==> src/rtl/asic_sweep_sequencer.sv <==
// Sweeps a programmable DAC code range through the ASIC function interface and
// stores each returned XADC result at a sequential result-memory address.
// Optional per-code averaging is built when SWEEP_AVG_EN is defined.
module asic_sweep_sequencer #(
    parameter int ADDR_WIDTH    = 15,
    parameter int SETTLE_CYCLES = 16,
    parameter int AVG_LOG2      = 2
) (
    input  logic                  clk,
    input  logic                  rst_n,
    input  logic                  sweep_start,
    input  logic                  abort,
    input  logic [15:0]           cfg_start_code,
    input  logic [15:0]           cfg_end_code,
    input  logic [15:0]           cfg_step,
    output logic                  sweep_busy,
    output logic                  sweep_done,
    output logic [ADDR_WIDTH:0]   sample_count,
    output logic                  fi_start,
    output logic [15:0]           fi_data_in,
    input  logic                  fi_data_valid,
    input  logic [15:0]           fi_data_out,
    output logic                  res_we,
    output logic [ADDR_WIDTH-1:0] res_addr,
    output logic [15:0]           res_wdata
);

    localparam int SW = (SETTLE_CYCLES > 1) ? $clog2(SETTLE_CYCLES) : 1;
    localparam logic [SW-1:0] SETTLE_LAST = SW'(SETTLE_CYCLES - 1);

    typedef enum logic [3:0] {
        S_IDLE,
        S_SETTLE,
        S_ISSUE,
        S_WAIT_BUSY,
        S_WAIT_DONE,
        S_WRITE,
        S_NEXT,
        S_FINISH,
        S_DRAIN
    } state_e;

    state_e                state_q, state_d;
    logic [15:0]           code_q, code_d;
    logic [15:0]           end_q, end_d;
    logic [15:0]           step_q, step_d;
    logic [15:0]           wdata_q, wdata_d;
    logic [ADDR_WIDTH-1:0] addr_q, addr_d;
    logic [ADDR_WIDTH:0]   count_q, count_d;
    logic [SW-1:0]         settle_q, settle_d;
    logic                  fi_start_q, res_we_q, busy_q, done_q;
    logic [16:0]           next_code;
    logic                  last_code;

`ifdef SWEEP_AVG_EN
    localparam int ACC_W = 16 + AVG_LOG2;
    localparam int RW    = (AVG_LOG2 > 0) ? AVG_LOG2 : 1;
    localparam logic [RW-1:0] REP_LAST = RW'((1 << AVG_LOG2) - 1);

    logic [ACC_W-1:0] acc_q, acc_d, acc_sum;
    logic [RW-1:0]    rep_q, rep_d;
`else
    logic unused_avg;
    assign unused_avg = (AVG_LOG2 != 0);
`endif

    always_comb begin
        state_d  = state_q;
        code_d   = code_q;
        end_d    = end_q;
        step_d   = step_q;
        addr_d   = addr_q;
        count_d  = count_q;
        wdata_d  = wdata_q;
        settle_d = settle_q;
`ifdef SWEEP_AVG_EN
        acc_d    = acc_q;
        rep_d    = rep_q;
        acc_sum  = acc_q + ACC_W'(fi_data_out);
`endif
        // The 17-bit sum exposes a wrap past 0xFFFF as well as an overshoot of the end code.
        next_code = {1'b0, code_q} + {1'b0, step_q};
        last_code = (next_code > {1'b0, end_q}) || next_code[16] || (addr_q == '1);

        case (state_q)
            S_IDLE: begin
                if (sweep_start) begin
                    code_d  = cfg_start_code;
                    end_d   = cfg_end_code;
                    step_d  = (cfg_step == 16'd0) ? 16'd1 : cfg_step;
                    addr_d  = '0;
                    count_d = '0;
                    state_d = S_SETTLE;
                end
            end
            S_SETTLE: begin
                if (abort) begin
                    state_d = S_FINISH;
                end else if (settle_q == SETTLE_LAST) begin
                    state_d = S_ISSUE;
                end else begin
                    settle_d = settle_q + SW'(1);
                end
            end
            S_ISSUE: begin
                state_d = abort ? S_DRAIN : S_WAIT_BUSY;
            end
            S_WAIT_BUSY: begin
                if (abort) begin
                    state_d = S_DRAIN;
                end else if (!fi_data_valid) begin
                    state_d = S_WAIT_DONE;
                end
            end
            S_WAIT_DONE: begin
                if (abort) begin
                    state_d = S_DRAIN;
                end else if (fi_data_valid) begin
`ifdef SWEEP_AVG_EN
                    if (rep_q == REP_LAST) begin
                        wdata_d = acc_sum[AVG_LOG2 +: 16];
                        count_d = count_q + (ADDR_WIDTH + 1)'(1);
                        state_d = S_WRITE;
                    end else begin
                        acc_d   = acc_sum;
                        rep_d   = rep_q + RW'(1);
                        state_d = S_ISSUE;
                    end
`else
                    wdata_d = fi_data_out;
                    count_d = count_q + (ADDR_WIDTH + 1)'(1);
                    state_d = S_WRITE;
`endif
                end
            end
            S_WRITE: begin
                state_d = abort ? S_FINISH : S_NEXT;
            end
            S_NEXT: begin
                if (abort || last_code) begin
                    state_d = S_FINISH;
                end else begin
                    code_d  = next_code[15:0];
                    addr_d  = addr_q + ADDR_WIDTH'(1);
                    state_d = S_SETTLE;
                end
            end
            S_FINISH: begin
                state_d = S_IDLE;
            end
            S_DRAIN: begin
                if (fi_data_valid) begin
                    state_d = S_FINISH;
                end
            end
            default: begin
                state_d = S_IDLE;
            end
        endcase

        // Every entry into SETTLE restarts the settle count and any partial average.
        if ((state_d == S_SETTLE) && (state_q != S_SETTLE)) begin
            settle_d = '0;
`ifdef SWEEP_AVG_EN
            acc_d    = '0;
            rep_d    = '0;
`endif
        end
    end

    always_ff @(posedge clk) begin
        if (!rst_n) begin
            state_q    <= S_IDLE;
            code_q     <= '0;
            end_q      <= '0;
            step_q     <= '0;
            wdata_q    <= '0;
            addr_q     <= '0;
            count_q    <= '0;
            settle_q   <= '0;
            fi_start_q <= 1'b0;
            res_we_q   <= 1'b0;
            busy_q     <= 1'b0;
            done_q     <= 1'b0;
`ifdef SWEEP_AVG_EN
            acc_q      <= '0;
            rep_q      <= '0;
`endif
        end else begin
            state_q    <= state_d;
            code_q     <= code_d;
            end_q      <= end_d;
            step_q     <= step_d;
            wdata_q    <= wdata_d;
            addr_q     <= addr_d;
            count_q    <= count_d;
            settle_q   <= settle_d;
            // Strobes are registered from the next state so each is high exactly while in its state.
            fi_start_q <= (state_d == S_ISSUE);
            res_we_q   <= (state_d == S_WRITE);
            busy_q     <= (state_d != S_IDLE);
            done_q     <= (state_d == S_FINISH);
`ifdef SWEEP_AVG_EN
            acc_q      <= acc_d;
            rep_q      <= rep_d;
`endif
        end
    end

    assign sweep_busy   = busy_q;
    assign sweep_done   = done_q;
    assign sample_count = count_q;
    assign fi_start     = fi_start_q;
    assign fi_data_in   = code_q;
    assign res_we       = res_we_q;
    assign res_addr     = addr_q;
    assign res_wdata    = wdata_q;

endmodule

==> config.mk <==
export PLATFORM = asap7
export DESIGN_NAME = asic_sweep_sequencer
export DESIGN_NICKNAME = d
export VERILOG_FILES = /design/src/rtl/asic_sweep_sequencer.sv
export SDC_FILE = /design/constraint.sdc
export NUM_CORES = 1
export LEC_CHECK = 0
export ABC_AREA = 1
export BUFFER_PORTS_ARGS = -buffer_cell BUFx2_ASAP7_75t_R
export CAP_MARGIN = 40
export CORE_MARGIN = 1.5
export CORE_UTILIZATION = 30
export CORNER = BC
export CTS_CLUSTER_DIAMETER = 20
export DETAILED_ROUTE_END_ITERATION = 8
export PLACE_DENSITY = 0.57
export RECOVER_POWER = 100
export SKIP_CTS_REPAIR_TIMING = 1
export SLEW_MARGIN = 10
export SYNTH_ARGS = -nofsm -noshare
export SYNTH_HDL_FRONTEND = slang
export SYNTH_SLANG_ARGS = --single-unit
==> constraint.sdc <==
# times in ps, capacitances in fF
create_clock -name clk -period 390 [get_ports clk]
set_input_delay 0 -clock clk [delete_from_list [all_inputs] [get_ports clk]]
set_output_delay 0 -clock clk [all_outputs]
set_load 5 [all_outputs]
==> results of run 1 <==
## per-layer routing
metal  vias up  wire length (µm)  GRT usage
M4          78               171     0.0205
M5           0                93     0.0195
M6           0                 0          0
M7           -                 0          0
M1        3827                 -          -
M2        4839              1240      0.157
M3         346              1320      0.124
## metrics by stage
stage | utilization | setup slack (ps) | cell area, µm² | total power (µW) | std cells
after floorplan | - | 3.72 | 112 | 1550 | 987
after global placement | 0.339 | 11.4 | 125 | 1690 | 1255
after detailed placement | 0.339 | 10.5 | 125 | 1690 | 1255
after CTS | 0.344 | 8.13 | 127 | 1930 | 1270
after global routing | 0.383 | 0.0209 | 141 | 2060 | 1466
final | 0.383 | 14.1 | 141 | 1980 | 1466
## cell usage after synthesis, types with 5 or more instances
| cell type | instances | share of area |
|---|---|---|
| OR4x1_ASAP7_75t_R | 11 | 0.010 |
| NAND3x1_ASAP7_75t_R | 9 | 0.013 |
| INVx1_ASAP7_75t_R | 172 | 0.067 |
| OA21x2_ASAP7_75t_R | 92 | 0.084 |
| BUFx2_ASAP7_75t_R | 25 | 0.016 |
| INVx2_ASAP7_75t_R | 5 | 0.0026 |
| XNOR2x2_ASAP7_75t_R | 8 | 0.011 |
| NOR3x1_ASAP7_75t_R | 6 | 0.0086 |
| AND3x1_ASAP7_75t_R | 48 | 0.038 |
| NAND2x2_ASAP7_75t_R | 9 | 0.012 |
| NOR2x1_ASAP7_75t_R | 83 | 0.065 |
| AND2x2_ASAP7_75t_R | 21 | 0.016 |
| OA211x2_ASAP7_75t_R | 8 | 0.0083 |
| AOI21x1_ASAP7_75t_R | 87 | 0.091 |
| DFFHQNx1_ASAP7_75t_R | 107 | 0.28 |
| OAI21x1_ASAP7_75t_R | 59 | 0.062 |
| XOR2x2_ASAP7_75t_R | 23 | 0.033 |
| NAND2x1_ASAP7_75t_R | 148 | 0.12 |
| AO21x1_ASAP7_75t_R | 30 | 0.023 |
## state kept, by name, indices dropped and copies added, names as in the netlist, 4 cells and up
signal / flops
end_q: 16
fi_data_in: 16
res_addr: 15
res_wdata: 16
sample_count: 16
settle_q: 4
state_q: 4
step_q: 16
## cell type report
cell class | count | area (µm²)
clock inverters | 3 | 0.248
flip-flops and latches | 107 | 31.2
well taps | 142 | 4.14
clock buffers | 12 | 1.46
multi-input cells | 669 | 70.0
inverters | 180 | 8.03
repair buffers | 353 | 26.3
fillers | 1998 | 228
## final timing paths
path / depth (start not counted) / endpoint / startpoint / slack (ps)
min: 6 / fi_data_in[14] / cfg_start_code[14] / 3
max reg2reg: 19 / fi_data_in[6] / fi_data_in[2] / 14
min reg2reg: 2 / sample_count[12] / sample_count[12] / 45
max: 19 / fi_data_in[6] / fi_data_in[2] / 14
## tightest hold or removal path, delay by kind of cell
family                 cells  cell delay (ps)
AO/OA/AOI/OAI              2               22
AND/OR/NAND/NOR            1                9
buffers and inverters      3               35
## report_power, final
part	switching [µW]	total, µW	leakage [µW]	internal (µW)
combinational	686	1150	0.0706	465
sequential	66.6	582	0.0175	515
clock	146	244	0.00136	98.3
## cells by family (layout without fill, tap and decap cells)
| group | Yosys count | count (layout) | share of synthesized area |
|---|---|---|---|
| buf+inv | 211 | 548 | 0.0953 |
| xor+xnor | 32 | 32 | 0.0460 |
| fa+ha+maj | 4 | 4 | 0.00534 |
| compound gates | 283 | 283 | 0.279 |
| simple gates | 350 | 350 | 0.295 |
| flops | 107 | 107 | 0.279 |
==> flow_metrics.tcl, run 1 <==
set metrics [dict create \
    outcome "complete, no violations" \
    number_of_rows_created_at_floorplan 71 \
    routed_length_per_instance_um 1.92 \
    async_reset_ff_frac 0 \
    post-dp-hpwl_mm 2.14 \
    finClkSkew_ps 4.38 \
    synth.ff_latch_count 107 \
    synth_ff_type "DFFHQNx1_ASAP7_75t_R" \
    synth.yosys.seq_area_share 0.279 \
    via_count_of_the_first_global_routing_pass 7841 \
    crit_path_start_kind "flip-flop" \
    initial_core_util 0.303 \
    number_of_levels_in_the_clock_h_tree 3 \
    worst_path_bufs_invs 4 \
    syn_area_um2 112 \
    number_of_hold_slack_violations_in_the_final_timing_report 0 \
    power.density_nw_per_um2 14000 \
    leakage_uw 0.0895 \
    routed_wl_mm 2.82 \
    grt_first_pass_wirelength_mm 4.18 \
    max_slew_violation_count 0 \
    synth_area_per_cell_um2 0.113 \
    fin_crit_ps 376 \
    cp_data_arrival_time_ps 425 \
    cpPeakStageDelay_ps 58 \
    timing.critical_path.fanout_max 31 \
    mostFrequentLayoutCell "BUFx2_ASAP7_75t_R" \
    globalRouteTotalUtil 0.0659 \
    critPathMostFrequentCell "AOI21x1_ASAP7_75t_R" \
    setup.worst_path.end_class "flip-flop" \
    grt_start_max_net_pins 55 \
    drt-pass1-iter-count 6 \
    n_antenna_cell 0 \
    worst_hold_slack_ps 2.73 \
    drt_drc_violations_left 0 \
    clk_latency_worst_skew_pair_ps 53 \
    setup_viol 0 \
    critPathTopFamily "simple AND/OR/NAND/NOR gates" \
    share_of_layout_cells_above_drive_strength_1 0.413 \
    max_cap_violations 0 \
    fp.coreArea_um2 370 \
    vdd.ir_drop.worst_mv 3.19 \
    syn_to_final_growth_pct 26.5 \
    floorplan.io_pins 136 \
    die_height_um 22.3 \
    via_per_inst 6.20 \
    synthCells 987 \
    io_buffers 135 \
    first_iteration_detailed_routing_drc_count 137 \
    cts_tree "built" \
    synth.lib_cells_used.distinct 36 \
    synthesis.yosys.warnings 1 \
    dr_total_vias 9090 \
    worst_path_max_delay_cell "DFFHQNx1_ASAP7_75t_R" \
    syn_nets 1057 \
    clk_transition_reported_paths_ps 24 \
    postRouteAntennaNets 0 \
    clock_sinks 107 \
    finalSetupTns_ps 0 \
    timing_worst_setup_path_type "reg -> reg" \
    fin_crit_share 0.964 \
    rsz0062_at_grt "yes" \
    slew-limit-headroom 0.486 \
    cts_made_buffers 9 \
    timing.hold.worst.class "in -> reg" \
    die_area_um2 498 \
    die_w_um 22.3 \
    max_clock_freq_mhz 2660 \
    clk_root_buffer_cell "BUFx4_ASAP7_75t_R" \
    worst_ep_required_time_ps 439 \
    grt_remaining_overflow 0 \
    globalplace.congestion 0.563 \
    design.final.nets 1390 \
    worst_pin_slew_ps 165 \
    mostFrequentLayoutCells "BUFx2_ASAP7_75t_R, INVx1_ASAP7_75t_R, NAND2x1_ASAP7_75t_R" \
    cts.path.max_buffers 2 \
    cp_cell_sequence "NOR2x2 -> INVx3 -> OAI21x1 -> NAND2x2 -> NAND2x2 -> AOI21x1 -> INVx3 -> AOI21x1 -> NAND2x1 -> NAND2x1 -> XOR2x1 -> NOR2x2 -> NAND3x2 -> INVx1 -> OAI21x1 -> AOI21x1 -> BUFx10 -> NAND2x1 -> AOI21x1" \
]
(Power assumes the default switching activity.)
==> run 2, diff against run 1 <==
Settings changed: CORE_ASPECT_RATIO from default to 1.1, CTS_BUF_LIST from default to BUFx4_ASAP7_75t_R.
==> run 2 against run 1 <==
- combinational power about the same
- critical path depth unchanged
- clock skew up 0.98 ps
- sequential share of layout area decreased by 0.36 points
- fmax is 0.52% higher
- cell count increased by 2.1%
- final area is 1.7% higher
- worst hold slack worse by 1.0 ps
- total power increased by 0.53%
- clock power shrank 2%
- via count increased by 1.9%
- first-iteration DRC count is 30% lower
==> flow_metrics.tcl, run 2 (same netlist as run 1, synthesis figures left out) <==
set metrics [dict create \
    worstReg2RegStart "step_q[12]" \
    clock_sinks 107 \
    grt_busiest_layer "M2" \
    setup_viol 0 \
    die_w_um 21.4 \
    fin_crit_ps 374 \
    number_of_rows_created_at_floorplan 74 \
    n_antenna_cell 0 \
    m4WireLength_um 180 \
    die_area_um2 498 \
    post-dp-hpwl_mm 2.19 \
    syn_to_final_growth_pct 28.6 \
    max_cap_violations 0 \
    max_clock_freq_mhz 2670 \
    rsz0062_at_grt "no" \
    total_instance_count_after_detailed_placement 1264 \
    r2r_end "fi_data_in[11]" \
    max_slew_violation_count 0 \
    cpPeakStageDelay_ps 51 \
    cts_tree "built" \
    vdd.ir_drop.worst_mv 3.76 \
    rrSetupSlack_ps 16 \
    cp_cell_sequence "XNOR2x2 -> INVx4 -> NAND2x1 -> NOR2x1 -> AND2x2 -> OAI21x1 -> INVx1 -> OAI21x1 -> AOI21x1 -> NOR2x1 -> NAND2x1 -> OAI21x1 -> INVx2 -> OAI21x1 -> AOI21x1 -> OAI21x1 -> BUFx10 -> NAND2x1 -> AOI21x1" \
    grt_start_max_net_pins 56 \
    grt_remaining_overflow 0 \
    via_count_of_the_first_global_routing_pass 7856 \
    routed_wl_mm 2.85 \
    leakage_uw 0.0912 \
    slew-limit-headroom 0.498 \
    postRouteAntennaNets 0 \
    finalSetupTns_ps 0 \
    io_buffers 135 \
    cts.path.max_buffers 2 \
    floorplan.io_pins 136 \
    grt.m3_usage 0.130 \
    ff2ff_path_depth 19 \
    finalNonFillerCells 1497 \
    dr_total_vias 9263 \
    globalRouteTotalUtil 0.0662 \
    crit_path_start_kind "flip-flop" \
    routed_length_per_instance_um 1.90 \
    worst_setup_path_startpoint "step_q[12]" \
    timing_worst_setup_path_type "reg -> reg" \
    fin_crit_share 0.959 \
    globalplace.congestion 0.569 \
    first_iteration_detailed_routing_drc_count 96 \
    setup_ws_ps 16.1 \
    fill_cells 1952 \
    worst_path_bufs_invs 4 \
    cts_made_buffers 9 \
    timing.hold.worst.start "cfg_start_code[6]" \
    critPathTopFamily "compound AO/OA/AOI/OAI gates" \
    via_per_inst 6.19 \
    worst_path_max_delay_cell "DFFHQNx1_ASAP7_75t_R" \
    grt_use_m2 0.150 \
    initial_core_util 0.305 \
    hold_depth 6 \
    timing.hold.worst.class "in -> reg" \
    setup.worst_path.end_class "flip-flop" \
    power.density_nw_per_um2 13800 \
    design.final.nets 1414 \
    number_of_hold_slack_violations_in_the_final_timing_report 0 \
    mostFrequentLayoutCells "BUFx2_ASAP7_75t_R, INVx1_ASAP7_75t_R, NAND2x1_ASAP7_75t_R" \
    number_of_levels_in_the_clock_h_tree 3 \
    routed-wl-m3_mm 1.36 \
    pre_cts_slack_ps 8.84 \
    clk_transition_reported_paths_ps 27 \
    outcome "complete, no violations" \
    fp.coreArea_um2 367 \
    grt_first_pass_wirelength_mm 4.12 \
    m4_usage 0.0224 \
    drt-pass1-iter-count 4 \
    worst_pin_slew_ps 160 \
    die_height_um 23.3 \
    share_of_layout_cells_above_drive_strength_1 0.425 \
    clk_latency_worst_skew_pair_ps 54 \
    cp_data_arrival_time_ps 414 \
    finClkSkew_ps 5.36 \
    critPathMostFrequentCell "OAI21x1_ASAP7_75t_R" \
    final_core_utilization 0.392 \
    worst_ep_required_time_ps 430 \
    clk_root_buffer_cell "BUFx4_ASAP7_75t_R" \
    drt_drc_violations_left 0 \
    routedLengthm2_mm 1.21 \
    timing.critical_path.fanout_max 22 \
    min_to "fi_data_in[6]" \
    mostFrequentLayoutCell "BUFx2_ASAP7_75t_R" \
]
[run 2: power by group]
part / switching (µW) / internal (µW)
clock network: 166 / 71.3
logic: 692 / 476
registers: 65.5 / 516
total: 924 / 1060
[run 2: worst max-delay path by stage]
| stage | endpoint | slack (ps) | depth (start not counted) |
|---|---|---|---|
| 2_1_floorplan | fi_data_in[1] | 4 | 17 |
| 3_3_place_gp | fi_data_in[3] | 15 | 19 |
| 3_5_place_dp | fi_data_in[5] | 9 | 19 |
| 4_1_cts | fi_data_in[9] | 8 | 18 |
| 5_1_grt | fi_data_in[11] | 0.03 | 19 |
| 6_report | fi_data_in[11] | 16 | 19 |
[run 2: per-stage QoR]
stage	instance area, µm²	hold WS [ps]	power [µW]
floorplan	112	7.39	1550
CTS	128	-39.8	1920
finish	144	1.73	1990
global placement	126	22.7	1690
global route	144	-1.66	2060
detailed placement	126	22.5	1700
[run 2: layer usage]
metal / vias up / share of wire
M1: 3875 / -
M2: 4947 / 0.42
M3: 359 / 0.48
M4: 82 / 0.063
M5: 0 / 0.035
M6: 0 / 0
M7: - / 0
[run 2: final cells by class]
type / instances / area (µm²) / area share
clock inverter: 7 / 0.933 / 0.00649
multi-input combinational: 669 / 70.0 / 0.487
sequential: 107 / 31.2 / 0.217
clock buffer: 9 / 0.919 / 0.00639
timing repair buffer: 377 / 28.3 / 0.197
inverter: 180 / 8.05 / 0.0560
tap: 148 / 4.32 / 0.0300
[run 2: tightest hold or removal path, delay by kind of cell]
family | cells | cell delay, ps
buffers and inverters | 3 | 34
AOI/OAI and AO/OA | 2 | 23
and+or+nand+nor | 1 | 10
==> run 3, diff against run 2 <==
Settings changed: BUFFER_PORTS_ARGS -buffer_cell BUFx2_ASAP7_75t_R to default, DONT_BUFFER_PORTS from default to 1, PLACE_DENSITY 0.57 to 0.54.
==> run 3 against run 2 <==
- the flow now finishes with violations (hold timing)
- first-iteration DRC count up 10%
- clock skew up 0.67 ps
- count of clock-buffer cells in the layout unchanged
==> flow_metrics.tcl, run 3 (same netlist as run 1, synthesis figures left out) <==
set metrics [dict create \
    vdd.ir_drop.worst_mv 3.54 \
    stdcell_area_um2 136 \
    finalSetupTns_ps 0 \
    number_of_rows_created_at_floorplan 74 \
    design.final.nets 1297 \
    max_cap_violations 0 \
    timing.critical_path.fanout_max 24 \
    outcome "complete, but fails checks" \
    clk_transition_reported_paths_ps 27 \
    routed_wl_mm 2.88 \
    clock_sinks 107 \
    number_of_levels_in_the_clock_h_tree 3 \
    setup_viol 0 \
    mostFrequentLayoutCells "BUFx2_ASAP7_75t_R, INVx1_ASAP7_75t_R, NAND2x1_ASAP7_75t_R" \
    drt_drc_violations_left 0 \
    postRouteAntennaNets 0 \
    worst_ep_required_time_ps 442 \
    power.total_uw 2000 \
    worst_pin_slew_ps 169 \
    via_per_inst 6.46 \
    setup.worst_path.end_class "flip-flop" \
    grt_start_max_net_pins 56 \
    fin_crit_ps 377 \
    die_area_um2 498 \
    post-dp-hpwl_mm 2.18 \
    finalNonFillerCells 1380 \
    total_instance_count_after_detailed_placement 1129 \
    clk_latency_worst_skew_pair_ps 56 \
    globalplace.congestion 0.566 \
    die_height_um 23.3 \
    cts_tree "built" \
    dpl_cell_area_um2 116 \
    grt_first_pass_wirelength_mm 4.02 \
    first_iteration_detailed_routing_drc_count 106 \
    cts.path.max_buffers 2 \
    routed_length_per_instance_um 2.09 \
    share_of_layout_cells_above_drive_strength_1 0.373 \
    timing.hold.worst.class "in -> reg" \
    worst_hold_slack_ps -13.5 \
    failed_checks "hold timing" \
    clk_root_buffer_cell "BUFx4_ASAP7_75t_R" \
    floorplan.io_pins 136 \
    grt_remaining_overflow 0 \
    cp_data_arrival_time_ps 429 \
    crit_path_start_kind "flip-flop" \
    syn_to_final_growth_pct 21.6 \
    initial_core_util 0.305 \
    leakage_uw 0.0854 \
    timing_worst_setup_path_type "reg -> reg" \
    dr_total_vias 8914 \
    number_of_hold_slack_violations_in_the_final_timing_report 42 \
    fp.coreArea_um2 367 \
    via_count_of_the_first_global_routing_pass 7209 \
    max_clock_freq_mhz 2650 \
    finClkSkew_ps 6.03 \
    fin_crit_share 0.968 \
    fill_cells 1901 \
    drt-pass1-iter-count 4 \
    die_w_um 21.4 \
    mostFrequentLayoutCell "BUFx2_ASAP7_75t_R" \
    power.density_nw_per_um2 14700 \
    io_buffers 0 \
    max_slew_violation_count 0 \
    slew-limit-headroom 0.471 \
    cts_made_buffers 9 \
    globalRouteTotalUtil 0.0666 \
    n_antenna_cell 0 \
]
-- run 3: per-stage QoR --
| stage | setup slack, ps | hold WS (ps) | utilization |
|---|---|---|---|
| floorplan | 3.72 | 7.39 | - |
| global placement | 13.4 | 9.24 | 0.316 |
| detailed placement | 9.50 | 10.5 | 0.317 |
| CTS | 5.75 | -53.3 | 0.324 |
| global route | -0.561 | -16.3 | 0.371 |
| finish | 12.5 | -13.5 | 0.371 |
-- run 3: final timing paths --
check / from / to / slack, ps / depth (start not counted)
setup / recovery: fi_data_in[0] / fi_data_in[8] / 13 / 18
hold / removal: cfg_start_code[8] / fi_data_in[8] / -13 / 5
setup reg to reg: fi_data_in[0] / fi_data_in[8] / 13 / 18
hold reg to reg: sample_count[12] / sample_count[12] / 45 / 2
-- run 3: cell type report --
cell class	instances	area, µm²	share of cell area
repair buffers	260	19.8	0.146
flip-flops and latches	107	31.2	0.230
clock inverters	7	1.60	0.0118
inverters	180	8.08	0.0594
multi-input cells	669	70.0	0.515
clock buffers	9	0.919	0.00675
well taps	148	4.32	0.0317
-- run 3: report_power, final --
part           leakage, µW  switching [µW]  internal [µW]  total (µW)
logic               0.0664             692            473        1170
registers           0.0176            68.1            516         584
clock network      0.00135             174           74.1         248
-- run 3: routing by layer --
metal | routed length [µm] | global-route usage
M6 | 1 | 0
M2 | 1160 | 0.136
M7 | 3 | 0.000113
M3 | 1410 | 0.130
M5 | 91 | 0.0237
M4 | 222 | 0.0359
-- run 3: worst max-delay path, stage by stage (launching register included) --
cell                  delay [ps]
DFFHQNx1_ASAP7_75t_R          48
NOR2x2_ASAP7_75t_R            14
FAx1_ASAP7_75t_R              24
AOI21x1_ASAP7_75t_R           13
OAI21x1_ASAP7_75t_R           21
AOI21x1_ASAP7_75t_R           19
OAI21x1_ASAP7_75t_R           15
NAND2x1_ASAP7_75t_R           14
AOI21x1_ASAP7_75t_R           11
XOR2x2_ASAP7_75t_R            31
XOR2x2_ASAP7_75t_R            31
NOR2x2_ASAP7_75t_R            13
NAND3x2_ASAP7_75t_R           14
INVx1_ASAP7_75t_R              9
OAI21x1_ASAP7_75t_R           16
AOI21x1_ASAP7_75t_R           13
BUFx10_ASAP7_75t_R            26
NAND2x1_ASAP7_75t_R           17
AOI21x1_ASAP7_75t_R            9
